--- src/rtl/divby_n_detector.sv ---
// divby_n_detector
// Receive-side monitor for divide-by-N pulse generators. Measures the spacing
// between single-cycle events on pulse_in, reports it as a period, asserts
// locked once the period has repeated LOCK_COUNT times, and flags mismatches
// (err) and missing pulses (timeout). All outputs are registered.

module divby_n_detector #(
  parameter int CNT_W      = 8,
  parameter int LOCK_COUNT = 4
) (
  input  logic             clk,
  input  logic             reset,
  input  logic             en,
  input  logic             pulse_in,
  output logic [CNT_W-1:0] period,
  output logic             per_valid,
  output logic             locked,
  output logic             err,
  output logic             timeout
);

  localparam logic [1:0] ST_IDLE  = 2'd0;
  localparam logic [1:0] ST_ARMED = 2'd1;
  localparam logic [1:0] ST_TRACK = 2'd2;

  // Largest measurable period; the counter stops one short of it so it never wraps.
  localparam logic [CNT_W-1:0] PMAX    = '1;
  localparam logic [CNT_W-1:0] PMAX_M1 = PMAX - CNT_W'(1);
  localparam logic [3:0]       LOCK_MAX = 4'(LOCK_COUNT);

  logic [1:0]       state_q, state_d;
  logic [CNT_W-1:0] cnt_q, cnt_d;
  logic [3:0]       match_q, match_d;
  logic [CNT_W-1:0] period_q, period_d;
  logic             per_valid_q, per_valid_d;
  logic             locked_q, locked_d;
  logic             err_q, err_d;
  logic             timeout_q, timeout_d;

  logic [CNT_W-1:0] meas;
  logic             at_timeout;
  logic [3:0]       match_inc;

  // Measured interval, timeout detection and the saturating match count.
  always_comb begin
    meas       = cnt_q + CNT_W'(1);
    at_timeout = (cnt_q == PMAX_M1) && !pulse_in;
    if (match_q >= LOCK_MAX) begin
      match_inc = LOCK_MAX;
    end else begin
      match_inc = match_q + 4'd1;
    end
  end

  // Next-state logic: disable wins over everything, then event, then timeout.
  always_comb begin
    state_d     = state_q;
    cnt_d       = cnt_q;
    match_d     = match_q;
    period_d    = period_q;
    locked_d    = locked_q;
    per_valid_d = 1'b0;
    err_d       = 1'b0;
    timeout_d   = 1'b0;

    if (!en) begin
      state_d  = ST_IDLE;
      cnt_d    = '0;
      match_d  = '0;
      locked_d = 1'b0;
    end else begin
      case (state_q)
        ST_IDLE: begin
          cnt_d = '0;
          if (pulse_in) begin
            state_d = ST_ARMED;
          end
        end

        ST_ARMED: begin
          if (pulse_in) begin
            state_d     = ST_TRACK;
            cnt_d       = '0;
            period_d    = meas;
            per_valid_d = 1'b1;
            match_d     = '0;
          end else if (at_timeout) begin
            state_d   = ST_IDLE;
            cnt_d     = '0;
            timeout_d = 1'b1;
          end else begin
            cnt_d = cnt_q + CNT_W'(1);
          end
        end

        ST_TRACK: begin
          if (pulse_in) begin
            cnt_d       = '0;
            per_valid_d = 1'b1;
            if (meas == period_q) begin
              match_d = match_inc;
              if (match_inc == LOCK_MAX) begin
                locked_d = 1'b1;
              end
            end else begin
              err_d    = 1'b1;
              period_d = meas;
              match_d  = '0;
              locked_d = 1'b0;
            end
          end else if (at_timeout) begin
            state_d   = ST_IDLE;
            cnt_d     = '0;
            timeout_d = 1'b1;
            locked_d  = 1'b0;
            match_d   = '0;
          end else begin
            cnt_d = cnt_q + CNT_W'(1);
          end
        end

        default: begin
          state_d  = ST_IDLE;
          cnt_d    = '0;
          match_d  = '0;
          locked_d = 1'b0;
        end
      endcase
    end
  end

  // State and output registers, cleared immediately by reset.
  always_ff @(posedge clk or posedge reset) begin
    if (reset) begin
      state_q     <= ST_IDLE;
      cnt_q       <= '0;
      match_q     <= '0;
      period_q    <= '0;
      per_valid_q <= 1'b0;
      locked_q    <= 1'b0;
      err_q       <= 1'b0;
      timeout_q   <= 1'b0;
    end else begin
      state_q     <= state_d;
      cnt_q       <= cnt_d;
      match_q     <= match_d;
      period_q    <= period_d;
      per_valid_q <= per_valid_d;
      locked_q    <= locked_d;
      err_q       <= err_d;
      timeout_q   <= timeout_d;
    end
  end

  assign period    = period_q;
  assign per_valid = per_valid_q;
  assign locked    = locked_q;
  assign err       = err_q;
  assign timeout   = timeout_q;

endmodule

--- config.mk ---
export PLATFORM = asap7
export DESIGN_NAME = divby_n_detector
export DESIGN_NICKNAME = d
export VERILOG_FILES = /design/src/rtl/divby_n_detector.sv
export SDC_FILE = /design/constraint.sdc
export NUM_CORES = 1
export LEC_CHECK = 0
export BUFFER_PORTS_ARGS = -buffer_cell BUFx4_ASAP7_75t_R
export CAP_MARGIN = 5
export CELL_PAD_IN_SITES_DETAIL_PLACEMENT = 1
export CELL_PAD_IN_SITES_GLOBAL_PLACEMENT = 2
export CORE_UTILIZATION = 40
export CORNER = BC
export DETAILED_ROUTE_END_ITERATION = 8
export HOLD_SLACK_MARGIN = 10.0
export PLACE_DENSITY = 0.9
export SLEW_MARGIN = 20
export SYNTH_ARGS = -nofsm -noshare
export SYNTH_HDL_FRONTEND = slang
export SYNTH_SLANG_ARGS = --single-unit
export TNS_END_PERCENT = 100
--- constraint.sdc ---
# times in ps, capacitances in fF
create_clock -name clk -period 300 [get_ports clk]
set_clock_uncertainty 10 [all_clocks]
set_input_delay 60 -clock clk [delete_from_list [all_inputs] [get_ports clk]]
set_output_delay 60 -clock clk [all_outputs]
set_load 2 [all_outputs]
==> reports/qor.txt, run 1 <==
Async SR Flop Fraction - 1.000
Worst-path clk slew - 33 ps
Most frequent cells after synthesis - DFFASRHQNx1, INVx1, AND2x2, AND3x1, XNOR2x2
Diode count - 0
Psw - 94.46 uW
Int Power - 160.7 uW
Final nets - 196
Cell variety after synth - 32
Min-Delay Startpoint - en
Area after DPL - 25.69 um2
First-pass GRT wire length - 657 um
Clk pwr share - 0.221
CP most frequent cell - OR5x1
M3 routed WL - 210 um
Delay of the slowest cell on the worst path - 58 ps
# clock sinks - 25
Max clock buf depth - 2
Total CTS buffers - 3
HPWL after detailed placement - 319.7 um
Final TNS setup - 0 ps
Pin count of the biggest net entering global routing - 26
Max Cap Viol - 0
Final Max Slew Viols - 0
GRT Overall Usage - 0.05929
DRT iter0 DRCs - 32
Critical path launch point - cnt_q[3]$_DFF_PP0_
Count leader, synth - DFFASRHQNx1
Synthesized instance count - 150
DR WL M4 - 19 um
Via count - 1457
DR vias/cell - 5.947
Grt total ovfl - 0
Post-Syn Area - 21.89 um2
Synth top area cells - DFFASRHQNx1, XNOR2x2, INVx1
Critical path type - flip-flop to flip-flop
CTS tree - done
Root buffer cell - BUFx2
Sw Ratio - 0.3701
Synthesis-to-layout area growth - 18.72%
Status - finished clean
Hold-fix buffers, CTS - 0
RSZ-0062 raised after global routing - no
Die Wd - 9.396 um
Final period util - 0.9296
Avg Cell Area, Syn - 0.1459 um2
CP max-delay cell - DFFASRHQNx1
Reg2reg start - cnt_q[3]$_DFF_PP0_
Detail Route Antenna Nets - 0
Final hold violations - 0
Number of port buffers - 15
Wire length on M2 - 162 um
Peak supply drop - 0.002097 V
Synth Warn # - 1
Final routed DRC violation total - 0
Io pins - 16
Top_reg_cell synth - DFFASRHQNx1
Wire length per cell - 1.649 um
Die Y - 9.396 um
Crit path capture type - flip-flop
Clock Latency Late Sink - 38 ps
Die Area - 88.28 um2
Flop pwr share - 0.415
Core Region - 53.54 um2
CP cell instances - OR5x1 -> OR4x1 -> OA211x2 -> OR5x1 -> BUFx3 -> AND3x1 -> AOI21x1
Leak Pwr - 0.01300 uW
Sequential area share after synthesis - 0.4330
CTS resizes - 0
Fmax - 3586 MHz
Synthesis-stage register bit count - 25
Total iterations of the first detailed-routing run - 2
Max_slew headroom - 0.5100
CP required - 314 ps
PwrDens - 9822 mW/mm2
WL final - 404 um
Synth area leader - DFFASRHQNx1
Initial core utilization - 0.4088
Worst hold path class - primary input to flip-flop
H-tree depth - 1
Crit Path Max Fanout - 8
Tmin final - 278.9 ps
Combinational power share - 0.363
Vias in the first global route - 1429
GP Congestion - 0.4933
Startpoint Class - flip-flop
Arr. time, crit path - 293 ps
Post-CTS Setup Inserts - 0
Layout cell share with drive strength beyond 1 - 0.3246
Setup Viol. Count Final - 0
Fin area - 25.98 um2
Synth top area share - 0.4330
Row count - 27
Slew @ Worst Pin - 156.8 ps
[kinds of logic after synthesis]
family	synth area share
buffers and inverters	0.07995
xor gates and xnor gates	0.1099
AOI/OAI and AO/OA	0.1419
DFF	0.4330
other	0.001999
and+or+nand+nor	0.2332
[area by class of cell]
type                    instances  area, um2
fillers                       359      27.56
multi-input cells              94      10.61
flip-flops and latches         25      9.477
repair buffers                 19      1.881
well taps                      54      1.575
tie cells                      25      1.094
inverters                      24      1.050
clock buffers                   4     0.2916
[layer usage]
layer,up-vias,part of all wire,track usage
M7,-,0,0
M3,41,0.52,0.1273
M6,0,0,0
M2,849,0.40,0.1274
M4,11,0.047,0.01397
M1,556,-,-
M5,0,0.027,0.01801
[cells in the final DEF, fill, tap and decap left out, types with 4 or more instances in the layout]
cell          n
INVx1        24
TIEHIx1      25
OAI21x1       4
AND2x2       11
XOR2x2        5
AND3x1       11
DFFASRHQNx1  25
BUFx2         4
AOI21x1       7
NOR2x1        5
AO21x1        4
OR3x1         6
BUFx4        15
XNOR2x2      10
BUFx3         4
[flip-flops by register name (all words and copies together), names as in the netlist]
name / cells
cnt_q: 8
match_q: 3
err: 1
period: 8
timeout: 1
locked: 1
per_valid: 1
state_q: 2
[power groups by stage]
stage	combinational, uW	sequential [uW]	clock [uW]
after global routing	96.9	107	59.8
after detailed placement	93.2	109	0
after floorplan	72.3	106	0
after global placement	91.6	108	0
after CTS	93.4	106	57.2
final	92.7	106	56.5
[per-stage QoR]
stage	cells	total power, uW	setup slack, ps	util	hold slack (ps)
detailed placement	241	202.0	26.72	0.4798	34.27
CTS	245	256.8	23.29	0.4853	30.78
global placement	241	199.8	33.03	0.4798	32.15
finish	245	255.2	21.12	0.4853	32.01
global route	245	263.6	14.43	0.4853	30.72
floorplan	174	178.2	36.18	-	30.31
[final timing paths]
| path | to | slack [ps] | depth (start not counted) |
|---|---|---|---|
| setup / recovery | period[1]$_DFFE_PP0P_ | 21 | 7 |
| hold / removal | state_q[1]$_DFFE_PP0P_ | 32 | 2 |
| setup reg to reg | period[1]$_DFFE_PP0P_ | 21 | 7 |
| hold reg to reg | period[5]$_DFFE_PP0P_ | 35 | 1 |
| max in group asynchronous | period[1]$_DFFE_PP0P_ | 201 | 2 |
| min in group asynchronous | period[7]$_DFFE_PP0P_ | 53 | 2 |
[worst max-delay path: cells and delay by family, from the launching register on]
family / cells / cell delay, ps
AOI/OAI and AO/OA: 2 / 39
DFF: 1 / 58
and+or+nand+nor: 4 / 134
buffers and inverters: 1 / 23
Note: power is estimated with default switching activity, not from simulation.
==> run 2, diff against run 1 <==
--- a/config.mk
+++ b/config.mk
@@ -14,6 +14,7 @@
 export DETAILED_ROUTE_END_ITERATION = 8
 export HOLD_SLACK_MARGIN = 10.0
 export PLACE_DENSITY = 0.9
+export SETUP_SLACK_MARGIN = 30.0
 export SLEW_MARGIN = 20
 export SYNTH_ARGS = -nofsm -noshare
 export SYNTH_HDL_FRONTEND = slang
==> reports/qor.txt, run 2 (synthesized netlist as in run 1, its figures left out) <==
Clock Latency Late Sink - 37 ps (was 38 ps)
R2R Setup Slk - 37 ps (was 21 ps)
CTS tree - done (unchanged)
Hold Path Depth - 2 (unchanged)
Pin count of the biggest net entering global routing - 26 (unchanged)
Wire length on M2 - 159 um (was 162 um)
Fill cells - 364 (was 359)
Grt total ovfl - 0 (unchanged)
Number of port buffers - 15 (unchanged)
Initial core utilization - 0.4088 (unchanged)
Worst hold path class - primary input to flip-flop (unchanged)
Top sig layer - M5 (unchanged)
Footprint of the multi-input gates - 10.61 um2 (unchanged)
Int Power - 160.7 uW (unchanged)
Max Cap Viol - 0 (unchanged)
Total iterations of the first detailed-routing run - 2 (unchanged)
Psw - 93.93 uW (was 94.46 uW)
# clock sinks - 25 (unchanged)
Storage element area - 9.477 um2 (unchanged)
DR WL M4 - 21 um (was 19 um)
Flop pwr share - 0.417 (was 0.415)
PwrDens - 9704 mW/mm2 (was 9822 mW/mm2)
Most frequent cells in the layout - DFFASRHQNx1, TIEHIx1, INVx1, BUFx4 (unchanged)
CP required - 314 ps (about the same)
Die Y - 9.396 um (unchanged)
WL final - 406 um (was 404 um)
Synthesis-to-layout area growth - 19.92% (was 18.72%)
Hold-fix buffers, CTS - 0 (unchanged)
Final routed DRC violation total - 0 (unchanged)
Detail Route Antenna Nets - 0 (unchanged)
Core Region - 53.54 um2 (unchanged)
Slew @ Worst Pin - 156.7 ps (was 156.8 ps)
Final hold violations - 0 (unchanged)
Peak supply drop - 0.001904 V (was 0.002097 V)
Combinational power share - 0.365 (was 0.363)
Final TNS setup - 0 ps (unchanged)
Sw Ratio - 0.3688 (was 0.3701)
Min-Delay Startpoint - en (unchanged)
CTS resizes - 0 (unchanged)
Clk pwr share - 0.218 (was 0.221)
GRT Overall Usage - 0.05937 (was 0.05929)
Diode count - 0 (unchanged)
Die Wd - 9.396 um (unchanged)
Layout cell share with drive strength beyond 1 - 0.3351 (was 0.3246)
Critical path type - flip-flop to flip-flop (unchanged)
Arr. time, crit path - 277 ps (was 293 ps)
DR vias/cell - 5.887 (was 5.947)
Io pins - 16 (unchanged)
Final Max Slew Viols - 0 (unchanged)
Worst R2R End - period[1]$_DFFE_PP0P_ (unchanged)
H-tree depth - 1 (unchanged)
Max_slew headroom - 0.5102 (was 0.5100)
Reg2Reg Depth - 8 (was 7)
Placed Cells - 241 (unchanged)
Reg2reg start - cnt_q[4]$_DFF_PP0_ (was cnt_q[3]$_DFF_PP0_)
Final period util - 0.8776 (was 0.9296)
HPWL after detailed placement - 319.7 um (unchanged)
Via count - 1460 (was 1457)
First-pass GRT wire length - 657 um (unchanged)
Row count - 27 (unchanged)
Crit path capture type - flip-flop (unchanged)
Tmin final - 263.3 ps (was 278.9 ps)
Setup Viol. Count Final - 0 (unchanged)
M3 routed WL - 213 um (was 210 um)
RSZ-0062 raised after global routing - no (unchanged)
Fmax - 3798 MHz (was 3586 MHz)
Wire length per cell - 1.637 um (was 1.649 um)
Vias in the first global route - 1444 (was 1429)
Worst-path clk slew - 31 ps (was 33 ps)
Total CTS buffers - 3 (unchanged)
Root buffer cell - BUFx2 (unchanged)
Final Non-Filler Cells - 248 (was 245)
Leak Pwr - 0.01347 uW (was 0.01300 uW)
Max clock buf depth - 2 (unchanged)
Final nets - 199 (was 196)
Status - finished clean (unchanged)
Crit Path Max Fanout - 8 (unchanged)
GP Congestion - 0.4933 (unchanged)
Startpoint Class - flip-flop (unchanged)
Hold endpoint - state_q[1]$_DFFE_PP0P_ (unchanged)
DRT iter0 DRCs - 40 (was 32)
Die Area - 88.28 um2 (unchanged)
-- run 2: cell types whose count changed in the layout (fill, tap and decap cells not counted) --
cell,delta
BUFx3,+3
-- run 2: critical path, cell delays in order, from the launching register on --
cell and delay [ps]:
DFFASRHQNx1 48, BUFx3 19, OR5x1 40, OR3x1 25, AO211x2 19, OR5x1 41
BUFx3 23, AND3x1 15, AOI21x1 9
-- run 2: metal layers --
layer | vias up | global-route usage
M4 | 11 | 0.01258
M7 | - | 0
M3 | 49 | 0.1284
M1 | 562 | -
M5 | 0 | 0.01947
M2 | 838 | 0.1265
M6 | 0 | 0
-- run 2: power by group through the flow --
stage / combinational [uW] / sequential, uW / clock, uW
3_3_place_gp: 91.6 / 108 / 0
6_report: 93.1 / 106 / 55.5
3_5_place_dp: 93.2 / 109 / 0
2_1_floorplan: 72.3 / 106 / 0
5_1_grt: 96.9 / 107 / 59.2
4_1_cts: 93.4 / 106 / 57.2
-- run 2: stage by stage --
step | power, uW | hold WS (ps) | worst slack (ps) | area (um2) | util
floorplan | 178.2 | 30.31 | 36.18 | 22.93 | -
CTS | 256.8 | 30.78 | 35.10 | 26.16 | 0.4886
detailed placement | 202.0 | 34.27 | 26.72 | 25.69 | 0.4798
global placement | 199.8 | 32.15 | 33.03 | 25.69 | 0.4798
finish | 254.7 | 31.88 | 36.71 | 26.24 | 0.4902
global route | 262.9 | 30.81 | 30.78 | 26.24 | 0.4902
-- run 2: how the worst max path moves through the flow --
stage,start,to,depth (start not counted),slack (ps)
detailed placement,cnt_q[3]$_DFF_PP0_,period[5]$_DFFE_PP0P_,7,27
finish,cnt_q[4]$_DFF_PP0_,period[1]$_DFFE_PP0P_,8,37
global placement,cnt_q[3]$_DFF_PP0_,period[7]$_DFFE_PP0P_,7,33
global route,cnt_q[4]$_DFF_PP0_,period[1]$_DFFE_PP0P_,8,31
floorplan,cnt_q[2]$_DFF_PP0_,period[0]$_DFFE_PP0P_,7,36
CTS,cnt_q[2]$_DFF_PP0_,period[5]$_DFFE_PP0P_,7,35
-- run 2: timing repair --
action | in CTS | in global routing
pin swaps | 0 | 1
setup buffers | 2 | 1
setup endpoints to repair | 8 | 3
-- run 2: cell type report --
cell class | count | share of cell area
tie cells | 25 | 0.04167
inverters | 24 | 0.04000
clock buffers | 4 | 0.01111
multi-input cells | 94 | 0.4044
well taps | 54 | 0.06000
flip-flops and latches | 25 | 0.3611
repair buffers | 22 | 0.08167
==> run 3, diff against run 2 <==
--- a/config.mk
+++ b/config.mk
@@ -9,6 +9,7 @@
 export CAP_MARGIN = 5
 export CELL_PAD_IN_SITES_DETAIL_PLACEMENT = 1
 export CELL_PAD_IN_SITES_GLOBAL_PLACEMENT = 2
+export CORE_MARGIN = 1.5
 export CORE_UTILIZATION = 40
 export CORNER = BC
 export DETAILED_ROUTE_END_ITERATION = 8
==> reports/qor.txt, run 3 (synthesized netlist as in run 1, its figures left out) <==
Top Family by Delay on Critical Path - simple AND/OR/NAND/NOR gates (unchanged)
Detail Route Antenna Nets - 0 (unchanged)
Vias in the first global route - 1478 (was 1444)
DRT iter0 DRCs - 55 (was 40)
Fin area - 26.10 um2 (was 26.24 um2)
Critical path launch point - cnt_q[4]$_DFF_PP0_ (unchanged)
PwrDens - 9742 mW/mm2 (was 9704 mW/mm2)
Total iterations of the first detailed-routing run - 3 (was 2)
Crit path capture type - flip-flop (unchanged)
WL final - 399 um (was 406 um)
H-tree depth - 1 (unchanged)
# clock sinks - 25 (unchanged)
Wire length per cell - 1.629 um (was 1.637 um)
Footprint of the multi-input gates - 10.61 um2 (unchanged)
Die Y - 10.40 um (was 9.396 um)
Setup Viol. Count Final - 0 (unchanged)
DR vias/cell - 5.780 (was 5.887)
Diode count - 0 (unchanged)
Number of port buffers - 15 (unchanged)
Io pins - 16 (unchanged)
Peak supply drop - 0.002283 V (was 0.001904 V)
Delay of the slowest cell on the worst path - 48 ps (about the same)
Worst R2R End - period[1]$_DFFE_PP0P_ (unchanged)
Wire length on M2 - 168 um (was 159 um)
R2R Setup Slk - 38 ps (was 37 ps)
Critical path type - flip-flop to flip-flop (unchanged)
CP max-delay cell - DFFASRHQNx1 (unchanged)
CP endpoint - period[1]$_DFFE_PP0P_ (unchanged)
Final hold violations - 0 (unchanged)
Synthesis-to-layout area growth - 19.25% (was 19.92%)
Worst-path clk slew - 31 ps (about the same)
GRT Overall Usage - 0.04699 (was 0.05937)
Grt total ovfl - 0 (unchanged)
Final Max Slew Viols - 0 (unchanged)
Final TNS setup - 0 ps (unchanged)
Worst hold path class - primary input to flip-flop (unchanged)
RSZ-0062 raised after global routing - no (unchanged)
HPWL after detailed placement - 312.5 um (was 319.7 um)
Crit Path Max Fanout - 8 (unchanged)
Max clock buf depth - 2 (unchanged)
Pin count of the biggest net entering global routing - 26 (unchanged)
Core Region - 51.55 um2 (was 53.54 um2)
Buffer and inverter count on the worst path - 1 (was 2)
First-pass GRT wire length - 686 um (was 657 um)
Total CTS buffers - 3 (unchanged)
Via count - 1416 (was 1460)
CP cell instances - OR5x1 -> OR4x1 -> OA211x2 -> OR5x1 -> BUFx3 -> AND3x1 -> AOI21x1 (was BUFx3 -> OR5x1 -> OR3x1 -> AO211x2 -> OR5x1 -> BUFx3 -> AND3x1 -> AOI21x1)
Fin util - 0.5062 (was 0.4902)
Placed Cells - 239 (was 241)
DR WL M4 - 17 um (was 21 um)
Reg2Reg Depth - 7 (was 8)
CTS tree - done (unchanged)
Leak Pwr - 0.01331 uW (was 0.01347 uW)
Worst path depth - 7 (was 8)
Max_slew headroom - 0.5100 (was 0.5102)
Die Wd - 10.40 um (was 9.396 um)
Fmax - 3813 MHz (was 3798 MHz)
GP Congestion - 0.5136 (was 0.4933)
Fill cells - 353 (was 364)
Reg2reg start - cnt_q[4]$_DFF_PP0_ (unchanged)
M3 routed WL - 204 um (was 213 um)
Area after DPL - 25.63 um2 (was 25.69 um2)
Row count - 26 (was 27)
CP most frequent cell - OR5x1
Final nets - 198 (was 199)
Startpoint Class - flip-flop (unchanged)
Tot Pwr - 254.3 uW (was 254.7 uW)
Max Cap Viol - 0 (unchanged)
Most frequent cells in the layout - DFFASRHQNx1, TIEHIx1, INVx1, BUFx4 (unchanged)
Final routed DRC violation total - 0 (unchanged)
Die Area - 108.1 um2 (was 88.28 um2)
Root buffer cell - BUFx2 (unchanged)
Final period util - 0.8742 (was 0.8776)
Tmin final - 262.3 ps (was 263.3 ps)
Arr. time, crit path - 279 ps (was 277 ps)
Final Non-Filler Cells - 245 (was 248)
Status - finished clean (unchanged)
Slew @ Worst Pin - 156.8 ps (was 156.7 ps)
Clock Latency Late Sink - 36 ps (was 37 ps)
Layout cell share with drive strength beyond 1 - 0.3316 (was 0.3351)
Storage element area - 9.477 um2 (unchanged)
Initial core utilization - 0.4245 (was 0.4088)
CP required - 316 ps (was 314 ps)
## run 3: cell type report
type / count / area share
clock buffers: 4 / 0.01117
inverters: 24 / 0.04022
multi-input cells: 94 / 0.4067
well taps: 52 / 0.05810
flip-flops and latches: 25 / 0.3631
tie cells: 25 / 0.04190
repair buffers: 21 / 0.07877
## run 3: how the worst min path moves through the flow
stage | from | endpoint | slack (ps) | cells after the start
after detailed placement | period[5]$_DFFE_PP0P_ | period[5]$_DFFE_PP0P_ | 34 | 1
after global placement | period[5]$_DFFE_PP0P_ | period[5]$_DFFE_PP0P_ | 32 | 1
after global routing | en | state_q[1]$_DFFE_PP0P_ | 31 | 2
final | en | state_q[1]$_DFFE_PP0P_ | 32 | 2
after floorplan | period[5]$_DFFE_PP0P_ | period[5]$_DFFE_PP0P_ | 30 | 1
after CTS | en | state_q[1]$_DFFE_PP0P_ | 31 | 2
## run 3: stage by stage
step | hold WS [ps] | setup WS, ps
2_1_floorplan | 30.31 | 36.18
3_3_place_gp | 32.14 | 33.20
3_5_place_dp | 33.83 | 29.26
4_1_cts | 31.19 | 37.24
5_1_grt | 30.61 | 31.88
6_report | 31.88 | 37.74
## run 3: power breakdown
part	switching [uW]	total (uW)	internal, uW
logic	42.5	92.3	49.8
registers	12.9	106	92.9
clock network	38.2	56.1	18.0
total	93.5	254	161
## run 3: repair_timing
item / in CTS / in global routing
setup endpoints to repair: 7 / 0
setup buffers: 2 / 0
hold buffers: 0 / 0
gates resized for setup: 0 / 0
## run 3: routing by layer
layer,vias up,share of wire,global-route usage
M1,560,-,-
M2,801,0.42,0.1055
M3,45,0.51,0.09966
M4,10,0.043,0.009552
M5,0,0.023,0.01101
M6,0,0,0
M7,-,0,0
